==> src/rtl/fs_mult_pkg.sv <==
// Shared types and sizing helpers for the sequential Ferrari-Stefanelli multiplier.
package fs_mult_pkg;

  typedef enum logic [1:0] {
    StIdle,
    StRun,
    StDone
  } state_e;

  localparam int unsigned DIGIT_W = 2;

  // Digit counter width: enough to index WIDTH/2 digits, never zero bits wide.
  function automatic int unsigned cnt_width(input int unsigned width);
    int unsigned w;
    w = $clog2(width / 2);
    return (w < 1) ? 1 : w;
  endfunction

endpackage

==> src/rtl/fs_digit_mult.sv <==
// Combinational multiplicand x 2-bit digit product, the 2x2 Ferrari-Stefanelli cell
// generalised across the multiplicand as a shift/add of a and 2a.
module fs_digit_mult
  import fs_mult_pkg::*;
#(
  parameter int unsigned WIDTH = 8
) (
  input  logic [WIDTH-1:0]   a,
  input  logic [DIGIT_W-1:0] d,
  output logic [WIDTH+1:0]   pp
);

  logic [WIDTH+1:0] a_1x;
  logic [WIDTH+1:0] a_2x;

  always_comb begin
    a_1x = d[0] ? {2'b00, a} : '0;
    a_2x = d[1] ? {1'b0, a, 1'b0} : '0;
    pp   = a_1x + a_2x;
  end

endmodule

==> src/rtl/fs_seq_multiplier.sv <==
// Sequential unsigned multiplier retiring one 2-bit multiplier digit per clock, with
// start/busy/done handshake, optional accumulate and sticky overflow.
module fs_seq_multiplier
  import fs_mult_pkg::*;
#(
  parameter int unsigned WIDTH = 8
) (
  input  logic                 clk,
  input  logic                 rst_n,
  input  logic                 start,
  input  logic                 acc_en,
  input  logic [WIDTH-1:0]     a,
  input  logic [WIDTH-1:0]     b,
  output logic                 busy,
  output logic                 done,
  output logic [2*WIDTH-1:0]   product,
  output logic                 ovf
);

  localparam int unsigned PW   = 2 * WIDTH;
  localparam int unsigned CntW = cnt_width(WIDTH);
  localparam logic [CntW-1:0] LastCnt = CntW'(WIDTH / 2 - 1);

  state_e            state_q;
  logic [CntW-1:0]   cnt_q;
  logic [WIDTH-1:0]  a_q;
  logic [WIDTH-1:0]  b_q;
  logic              acc_q;

  logic [DIGIT_W-1:0] digit;
  logic [WIDTH+1:0]   pp;
  logic [PW-1:0]      pp_shift;
  logic [PW:0]        sum;

  fs_digit_mult #(
    .WIDTH (WIDTH)
  ) u_digit_mult (
    .a  (a_q),
    .d  (digit),
    .pp (pp)
  );

  // Digit n sits at bit 2n of b; its partial product is weighted by 4^n.
  always_comb begin
    digit    = DIGIT_W'(b_q >> {cnt_q, 1'b0});
    pp_shift = PW'(pp) << {cnt_q, 1'b0};
    sum      = {1'b0, product} + {1'b0, pp_shift};
  end

  always_ff @(posedge clk or negedge rst_n) begin
    if (!rst_n) begin
      state_q <= StIdle;
      cnt_q   <= '0;
      a_q     <= '0;
      b_q     <= '0;
      acc_q   <= 1'b0;
      product <= '0;
      busy    <= 1'b0;
      done    <= 1'b0;
      ovf     <= 1'b0;
    end else begin
      unique case (state_q)
        StIdle, StDone: begin
          done <= 1'b0;
          if (start) begin
            a_q     <= a;
            b_q     <= b;
            acc_q   <= acc_en;
            cnt_q   <= '0;
            ovf     <= 1'b0;
            busy    <= 1'b1;
            state_q <= StRun;
            if (!acc_en) begin
              product <= '0;
            end
          end else begin
            state_q <= StIdle;
          end
        end
        StRun: begin
          product <= sum[PW-1:0];
          // Without accumulate a*b always fits, so only an accumulating op can overflow.
          if (sum[PW] && acc_q) begin
            ovf <= 1'b1;
          end
          cnt_q <= cnt_q + 1'b1;
          if (cnt_q == LastCnt) begin
            busy    <= 1'b0;
            done    <= 1'b1;
            state_q <= StDone;
          end
        end
        default: begin
          busy    <= 1'b0;
          done    <= 1'b0;
          state_q <= StIdle;
        end
      endcase
    end
  end

endmodule

==> config.mk <==
export PLATFORM = asap7
export DESIGN_NAME = fs_seq_multiplier
export DESIGN_NICKNAME = d
export VERILOG_FILES = /design/src/rtl/fs_mult_pkg.sv /design/src/rtl/fs_digit_mult.sv /design/src/rtl/fs_seq_multiplier.sv
export SDC_FILE = /design/constraint.sdc
export NUM_CORES = 1
export LEC_CHECK = 0
export BUFFER_PORTS_ARGS = -buffer_cell BUFx2_ASAP7_75t_R
export CORE_MARGIN = 2
export CORE_UTILIZATION = 25
export CORNER = TC
export CTS_BUF_LIST = BUFx16f_ASAP7_75t_R
export CTS_CLUSTER_DIAMETER = 10
export DETAILED_ROUTE_END_ITERATION = 10
export SYNTH_ARGS = -nofsm -noshare
export SYNTH_HDL_FRONTEND = slang
export SYNTH_SLANG_ARGS = --single-unit
==> constraint.sdc <==
# times in ps, capacitances in fF
create_clock -name clk -period 650 [get_ports clk]
set_input_delay 130 -clock clk [delete_from_list [all_inputs] [get_ports clk]]
set_output_delay 130 -clock clk [all_outputs]
set_load 0.5 [all_outputs]
==> impl_metrics.yaml, run 1 <==
sta:
  slew_headroom_pct: 42.3
  rsz0062_at_grt: "true"
  setup_viol: 1
  fin_crit_sh_pct: 100
  worst_pin_slew_ps: 185
  drv_slew: 0
  clock.fmax_ghz: 1.53
  worst_slack_ps: -1.69
  period_minus_slack_ps: 652
  finalHoldViolations: 0
  clock_skew_ps: 3.48
detailed_routing:
  dr.first_iter.drc_count: 103
  drcViolationCount: 0
  antenna_left: 0
  viasPerCell: 6.81
  drt-wirelength-per-cell_um: 2.07
  firstDrtPassIters: 4
  via_count: 4295
  wl_um: 1310
synthesis:
  synth_seq_area_share_pct: 26.9
  yosysMostFrequentCell: "AO21x1"
  syn_inst: 422
  synth_area_um2: 54.9
  synth.top_cell.area_share_pct: 26.9
  yosysTopAreaCell: "DFFASRHQNx1"
  synthArstFlopShare_pct: 100
  synth-main-ff-cell: "DFFASRHQNx1"
  syn_area_per_cell_um2: 0.130
  yosysWarnings: 1
  synth_seq_cells: 39
  synth_cell_types: 47
  synth_common_cells: "54 x AO21x1, 39 x DFFASRHQNx1, 39 x INVx1, 29 x NAND2x1, 24 x AND3x1"
  ys_top_cells_by_area: "DFFASRHQNx1 27%, AO21x1 8.6%, XNOR2x2 4.7%, NAND2x1 4.6%, AND3x1 3.8%"
hold_path:
  min_path_type: "flip-flop to flip-flop"
  min_delay_path_depth: 1
grt:
  m3_usage_pct: 8.67
  grt_pass1_wl_um: 2050
  m2_usage_pct: 10.5
  gr-usage-m4_pct: 1.33
  gr-usage-all-layers_pct: 4.35
  grt_pass1_vias: 3923
  grt_max_degree: 40
  busiest_layer: "M2"
  gr-total-overflow: 0
setup_path:
  critPathMaxFanout: 8
  cp.required_ps: 672
  ff2ff_setup_slack_ps: -2
  crit_type: "flip-flop to flip-flop"
  cp.arrival_ps: 673
  reg2regPathDepth: 22
  critPathLaunchType: "flip-flop"
  endpoint_kind: "flip-flop"
floorplan:
  rows: 54
  coreArea_um2: 215
  ios: 39
  die_height_um: 18.8
  die_w_um: 18.8
  start_util_pct: 25.6
  dieArea_um2: 354
clock_network:
  cts_tree: "done"
  htree_levels: 2
  cts_made_buffers: 5
  worstSkewPairLatency_ps: 42
  cts_sinks: 39
  clockBufferDepth: 2
  cts_root_buffer: "BUFx16f"
  clkSlewWorstSetupHoldPaths_ps: 12
  cts_hold_buf: 0
layout:
  drive_gt1_share_pct: 39.6
  fill_cells: 1006
  n_antenna_cell: 0
  multi_input_area_um2: 36.7
  regArea_um2: 14.8
  finalNonFillerCells: 631
  syn_to_final_growth_pct: 20.7
  nets: 547
place:
  dp_cells: 614
  io_buffer_count: 38
  place_congestion: 0.597
  hpwl_um: 1040
run:
  maxCapViolations: 0
run_status:
  outcome: "complete, but fails checks"
  violations: "setup timing"
layer usage:
layer  wire length [um]  share of wire (%)
M3                  639                 49
M7                    0                  0
M2                  551                 42
M6                    0                  0
M5                   16                1.2
M4                   99                7.6
critical path: stages (launching register included):
cell         delay (ps)
DFFASRHQNx1          64
BUFx3                30
INVx5                13
AO211x2              36
AND2x4               27
NOR2x1               16
FAx1                 65
INVx1                17
AO21x1               27
NAND2x1              17
FAx1                 26
BUFx3                29
INVx2                 7
AO221x1              32
OA31x2               26
MAJx2                30
AO21x1               25
OAI22x1              19
AOI22x1              21
OAI21x1              21
AO221x1              31
AND4x1               31
AO221x1              20
area by class of cell:
type	instances	share of cell area, %
tap	108	4.75
inverter	40	2.75
clock inverter	2	0.176
tie	39	2.57
timing repair buffer	79	9.68
sequential	39	22.3
multi-input combinational	319	55.4
clock buffer	5	2.42
flip-flops by register name, indices dropped and copies added, names as in the netlist:
register  flops
b_q           8
product      16
acc_q         1
ovf           1
busy          1
state_q       2
a_q           8
cnt_q         2
kinds of logic (layout without fill, tap and decap cells):
kind of cell             after synthesis  in the layout  share of synthesized area [%]
AO/OA/AOI/OAI                        141            141                           31.2
AND/OR/NAND/NOR                      134            134                           22.4
buffers and inverters                 63            126                           6.71
flip-flops                            39             39                           26.9
XOR/XNOR                              29             29                           8.63
adder cells (fa/ha/maj)               15             15                           4.11
other                                  1             39                         0.0796
final timing paths:
kind,startpoint,end
hold reg to reg,product[3],product[3]
max in group asynchronous,rst_n,cnt_q[1]
setup / recovery,cnt_q[0],product[15]
min in group asynchronous,rst_n,product[6]
setup reg to reg,cnt_q[0],product[15]
hold / removal,product[3],product[3]
per-stage QoR:
stage	util, %	hold slack, ps	setup TNS (ps)	area (um^2)	setup WS [ps]
2_1_floorplan	-	58.6	-68.0	56.7	-28.8
3_3_place_gp	29.5	61.4	-12.9	63.4	-7.32
3_5_place_dp	29.5	63.5	-59.7	63.4	-19.0
4_1_cts	30.4	63.8	-5.92	65.4	-5.92
5_1_grt	30.8	65.9	-79.1	66.3	-26.8
6_report	30.8	63.5	-1.69	66.3	-1.69
placed cells by master, fill, tap and decap left out, types with 3 or more instances in the layout:
| cell | count |
|---|---|
| OAI21x1 | 8 |
| OR4x1 | 4 |
| AOI211x1 | 4 |
| OR2x2 | 11 |
| AND2x4 | 6 |
| AO211x2 | 8 |
| FAx1 | 4 |
| AO221x1 | 5 |
| NOR2x1 | 18 |
| AO32x1 | 8 |
| OA21x2 | 17 |
| INVx2 | 3 |
| AND3x1 | 24 |
| BUFx16f | 5 |
| AO21x1 | 54 |
| AOI22x1 | 3 |
| BUFx2 | 38 |
| TIEHIx1 | 39 |
| NAND2x1 | 29 |
| DFFASRHQNx1 | 39 |
| BUFx3 | 40 |
| OA211x2 | 8 |
| INVx1 | 38 |
| AOI21x1 | 5 |
| XNOR2x1 | 6 |
| AND2x2 | 18 |
| XNOR2x2 | 16 |
| AND4x1 | 3 |
| OAI22x1 | 3 |
| OR3x1 | 15 |
| XOR2x2 | 7 |
| MAJx2 | 11 |
| AO22x2 | 3 |
what timing repair did:
item                                    in CTS  in global routing
pin swaps                                    4                  2
setup buffers                                3                  7
endpoints found under the setup margin       5                  5
resized for setup                            2                  5
Power of run 1 is not shown: default switching activity piles up to over one toggle a cycle in this logic, so the estimate is an artifact.
==> run 2, diff against run 1 <==
--- a/config.mk
+++ b/config.mk
@@ -7,7 +7,7 @@
 export LEC_CHECK = 0
 export BUFFER_PORTS_ARGS = -buffer_cell BUFx2_ASAP7_75t_R
 export CORE_MARGIN = 2
-export CORE_UTILIZATION = 25
+export CORE_UTILIZATION = 26
 export CORNER = TC
 export CTS_BUF_LIST = BUFx16f_ASAP7_75t_R
 export CTS_CLUSTER_DIAMETER = 10
==> run 2 against run 1 <==
Effect of this change: the run now ends clean; utilization rose by 1.1 points; non-clock buffer count down 2; sequential share of layout area barely moved; largest cell class unchanged.
==> impl_metrics.yaml, run 2 (same netlist as run 1, synthesis figures left out) <==
run_status:
  outcome: "finished, final reports clean"
detailed_routing:
  drcViolationCount: 0
  viasPerCell: 6.80
  antenna_left: 0
  firstDrtPassIters: 4
  dr.first_iter.drc_count: 67
  wl_um: 1320
  drt-wirelength-per-cell_um: 2.11
  via_count: 4270
layout:
  syn_to_final_growth_pct: 20.5
  largest_reg_flops: 16
  final_common_cell: "AO21x1"
  fill_cells: 970
  biggestRegsByFlops: "product: 16 flops, a_q: 8 flops, b_q: 8 flops"
  drive_gt1_share_pct: 39.5
  nets: 545
  top_register: "product"
  n_antenna_cell: 0
  layout_common_cells: "54 x AO21x1, 39 x DFFASRHQNx1, 39 x TIEHIx1, 38 x INVx1, 38 x BUFx2"
sta:
  fin_crit_sh_pct: 98.2
  worst_slack_ps: 11.9
  drv_slew: 0
  rsz0062_at_grt: "true"
  clock_skew_ps: 2.87
  slew_headroom_pct: 42.0
  finalHoldViolations: 0
  setup_viol: 0
  period_minus_slack_ps: 638
  worst_pin_slew_ps: 186
  clock.fmax_ghz: 1.57
floorplan:
  die_w_um: 18.5
  rows: 53
  dieArea_um2: 344
  coreArea_um2: 207
  die_height_um: 18.5
  ios: 39
  start_util_pct: 26.5
run:
  maxCapViolations: 0
grt:
  busiest_layer: "M2"
  grt_max_degree: 40
  gr-usage-all-layers_pct: 4.49
  grt_pass1_vias: 3938
  gr-total-overflow: 0
  m2_usage_pct: 10.3
  grt_pass1_wl_um: 2010
  gr-usage-m4_pct: 1.66
  m3_usage_pct: 8.87
place:
  io_buffer_count: 38
  pre_cts_slack_ps: -20.3
  hpwl_um: 1050
  place_congestion: 0.595
setup_path:
  critPathMaxFanout: 7
  critPathLaunchType: "flip-flop"
  timing.rr.start: "cnt_q[0]"
  cp.required_ps: 684
  endpoint_kind: "flip-flop"
  crit_type: "flip-flop to flip-flop"
  crit_path_start: "cnt_q[0]"
  cp.arrival_ps: 672
clock_network:
  htree_levels: 2
  cts_root_buffer: "BUFx16f"
  cts_made_buffers: 5
  cts_hold_buf: 0
  cts_tree: "done"
  worstSkewPairLatency_ps: 41
  cts_sinks: 39
  clkSlewWorstSetupHoldPaths_ps: 12
  clockBufferDepth: 2
hold_path:
  min_path_type: "flip-flop to flip-flop"
  min_from: "product[3]"
## run 2: through the flow
step                      utilization (%)  hold slack [ps]  TNS (ps)  area [um^2]  std cells
final                                32.0             64.3         0         66.2        628
after global routing                 32.0             66.5     -9.47         66.2        628
after floorplan                         -             58.6     -68.0         56.7        460
after global placement               30.5             62.4     -13.3         63.1        610
after detailed placement             30.5             64.2     -52.6         63.1        610
after CTS                            31.5             64.1         0         65.2        620
## run 2: what timing repair did
item                                   CTS  global route
cloned                                   0             0
endpoints found under the hold margin    0             0
pin swaps                                0            12
resized for setup                        0             7
setup endpoints to repair                5             5
setup buffers                            2             8
## run 2: cell type report
type / count / area (um^2) / share of cell area (%)
clock buffers: 5 / 1.60 / 2.42
multi-input cells: 319 / 36.6 / 55.4
inverters: 40 / 1.82 / 2.75
well taps: 106 / 3.09 / 4.67
clock inverters: 3 / 0.233 / 0.353
repair buffers: 77 / 6.30 / 9.52
tie cells: 39 / 1.71 / 2.58
flip-flops and latches: 39 / 14.8 / 22.3
## run 2: path summary, 6_finish.rpt
path	slack, ps	to	depth (start not counted)
worst min-delay path	64	product[3]	1
min in group asynchronous	121	product[6]	1
worst max-delay path	12	product[14]	21
worst max register to register	12	product[14]	21
max in group asynchronous	489	b_q[3]	1
worst min register to register	64	product[3]	1
## run 2: routing by layer
layer / wire (um) / vias to the layer above / part of all wire [%]
M7: 0 / - / 0
M6: 0 / 0 / 0
M4: 122 / 24 / 9.2
M3: 635 / 235 / 48
M2: 537 / 2375 / 41
M1: - / 1636 / -
M5: 28 / 0 / 2.1
## run 2: critical path, cell delays in order, from the launching register on
cell and delay [ps]:
DFFASRHQNx1 59, BUFx6f 26, AND2x4 20, AO211x2 32, AOI21x1 20, NAND2x1 15
INVx2 12, FAx1 23, BUFx3 29, AND3x1 18, OR2x2 24, AO221x1 37
AO22x2 34, OR3x1 33, AND5x1 26, AO21x2 32, BUFx6f 21, MAJx2 28
AO221x2 44, AND3x4 32, OR3x1 27, AO32x2 35
Power of run 2 is left out for the same reason.
==> run 3, diff against run 2 <==
--- a/config.mk
+++ b/config.mk
@@ -5,6 +5,7 @@
 export SDC_FILE = /design/constraint.sdc
 export NUM_CORES = 1
 export LEC_CHECK = 0
+export ABC_AREA = 1
 export BUFFER_PORTS_ARGS = -buffer_cell BUFx2_ASAP7_75t_R
 export CORE_MARGIN = 2
 export CORE_UTILIZATION = 26
@@ -14,4 +15,6 @@
 export DETAILED_ROUTE_END_ITERATION = 10
 export SYNTH_ARGS = -nofsm -noshare
 export SYNTH_HDL_FRONTEND = slang
+export SYNTH_HIERARCHICAL = 1
+export SYNTH_MINIMUM_KEEP_SIZE = 0
 export SYNTH_SLANG_ARGS = --single-unit
==> run 3 against run 2 <==
Effect of this change: die area up 8.5%; utilization down 1.7 points; first-iteration DRC count up 24%; final cell count up 12%; flip-flop and latch count unchanged; clock skew down 0.23 ps; non-clock buffer count down 25; clock-buffer cell count unchanged; maximum frequency up 2.1%; sequential share of layout area down 1.1 points; worst setup slack better by 13 ps; critical path type unchanged; critical endpoint is now product[13]; highest routed layer unchanged.
==> impl_metrics.yaml, run 3 <==
grt:
  grt_max_degree: 40
  gr-total-overflow: 0
  gr-usage-all-layers_pct: 4.37
  grt_pass1_vias: 4044
  grt_pass1_wl_um: 2060
sta:
  rsz0062_at_grt: "true"
  slew_headroom_pct: 34.8
  clock_skew_ps: 2.64
  clock.fmax_ghz: 1.60
  setup_viol: 0
  drv_slew: 0
  period_minus_slack_ps: 625
  worst_slack_ps: 24.8
  worst_pin_slew_ps: 209
  finalHoldViolations: 0
  fin_crit_sh_pct: 96.2
layout:
  biggestRegsByFlops: "product: 16 flops, a_q: 8 flops, b_q: 8 flops"
  n_antenna_cell: 0
  top_register: "product"
  largest_reg_flops: 16
  nets: 613
  layout_common_cells: "92 x INVx1, 69 x NAND2x1, 44 x OAI21x1, 40 x AOI21x1"
  drive_gt1_share_pct: 26.3
  syn_to_final_growth_pct: 14.2
  final_common_cell: "INVx1"
run_status:
  outcome: "finished, final reports clean"
detailed_routing:
  drcViolationCount: 0
  wl_m2_um: 529
  m3_length_um: 655
  via_count: 4237
  drt-wirelength-per-cell_um: 1.86
  firstDrtPassIters: 3
  wl_m4_um: 82
  wl_um: 1310
  dr.first_iter.drc_count: 83
  antenna_left: 0
  viasPerCell: 6.01
clock_network:
  cts_made_buffers: 5
  worstSkewPairLatency_ps: 42
  cts_root_buffer: "BUFx16f"
  clockBufferDepth: 2
  cts_sinks: 39
  htree_levels: 2
  cts_tree: "done"
  clkSlewWorstSetupHoldPaths_ps: 11
  cts_hold_buf: 0
synthesis:
  syn_area_per_cell_um2: 0.120
  synth_area_um2: 61.0
  yosysWarnings: 33
  synth_common_cells: "94 x INVx1, 69 x NAND2x1, 44 x OAI21x1, 40 x AOI21x1, 39 x DFFASRHQNx1"
  synth.top_cell.area_share_pct: 24.3
  synthArstFlopShare_pct: 100
  synth-main-ff-cell: "DFFASRHQNx1"
  synth_cell_types: 37
  yosysMostFrequentCell: "INVx1"
  synth_seq_area_share_pct: 24.3
  syn_inst: 510
  yosysTopAreaCell: "DFFASRHQNx1"
  synth_seq_cells: 39
  ys_top_cells_by_area: "DFFASRHQNx1 24%, NAND2x1 9.9%, OAI21x1 8.4%, AOI21x1 7.7%, INVx1 6.7%"
setup_path:
  crit_type: "flip-flop to flip-flop"
  critPathLaunchType: "flip-flop"
  cp.arrival_ps: 647
  critPathMaxFanout: 15
  cp.required_ps: 672
  endpoint_kind: "flip-flop"
place:
  pre_cts_slack_ps: -5.03
  place_congestion: 0.571
  hpwl_um: 1080
  io_buffer_count: 38
floorplan:
  start_util_pct: 26.5
  rows: 56
  dieArea_um2: 373
  die_height_um: 19.3
  ios: 39
  coreArea_um2: 230
  die_w_um: 19.3
hold_path:
  min_path_type: "flip-flop to flip-flop"
run:
  maxCapViolations: 0
[run 3: worst paths after layout]
kind	start	endpoint	slack, ps	cells after the start
max	cnt_q[0]	product[13]	25	24
min	product[7]	product[7]	62	1
max reg2reg	cnt_q[0]	product[13]	25	24
min reg2reg	product[7]	product[7]	62	1
max in group asynchronous	rst_n	a_q[4]	483	1
min in group asynchronous	rst_n	product[15]	112	1
[run 3: kinds of logic after synthesis]
logic type      after synthesis  share of synthesized area [%]
flops                        39                           24.3
other cells                   1                         0.0718
compound gates              137                           24.9
xor+xnor                     26                           6.98
buf+inv                     118                           11.8
simple gates                188                           31.6
fa+ha+maj                     1                          0.335
[run 3: worst max-delay path, stage by stage, from the launching register on]
cell and delay, ps:
DFFASRHQNx1 58, BUFx6f 29, INVx11 16, NOR2x2 14
AO22x1 29, AO221x2 57, BUFx3 29, NAND2x1 19
AOI21x1 15, OAI21x1 25, NOR2x2 17, AOI211x1 24
NOR2x2 22, INVx1 18, NAND2x1 16, NAND2x2 22
NOR2x2 18, XOR2x2 45, INVx1 17, NAND2x1 22
NOR2x1 21, NAND3x1 17, NAND2x1 15, AND2x2 22
OAI21x1 11
[run 3: repair_timing]
| item | 4_1_cts | 5_1_grt |
|---|---|---|
| endpoints found under the setup margin | 4 | 5 |
| gates resized for setup | 2 | 3 |
| pin swaps | 0 | 6 |
| setup buffers | 0 | 8 |
[run 3: stage by stage]
stage / TNS (ps) / hold WS, ps / area [um^2] / instances / util, %
floorplan: 0 / 58.9 / 62.6 / 548 / -
global placement: -7.73 / 61.6 / 66.9 / 689 / 29.1
detailed placement: -12.4 / 61.1 / 66.9 / 689 / 29.1
CTS: 0 / 61.2 / 68.8 / 697 / 29.9
global route: -4.63 / 63.6 / 69.6 / 705 / 30.2
finish: 0 / 61.9 / 69.6 / 705 / 30.2
[run 3: final cells by class]
cell class                 count  area [um^2]
clock buffer                   5         1.60
clock inverter                 3        0.248
fill                        1125          161
inverter                     103         4.88
multi-input combinational    352         39.0
sequential                    39         14.8
tap                          112         3.27
tie                           39         1.71
timing repair buffer          52         4.17
[run 3: routing by layer]
metal  GRT usage (%)  vias up  part of all wire (%)
M1                 -     1723                     -
M2              9.69     2320                    40
M3              9.04      161                    50
M4              1.09       33                   6.3
M5              1.36        0                   3.4
M6                 0        0                     0
M7                 0        -                     0
Power of run 3 is left out for the same reason.
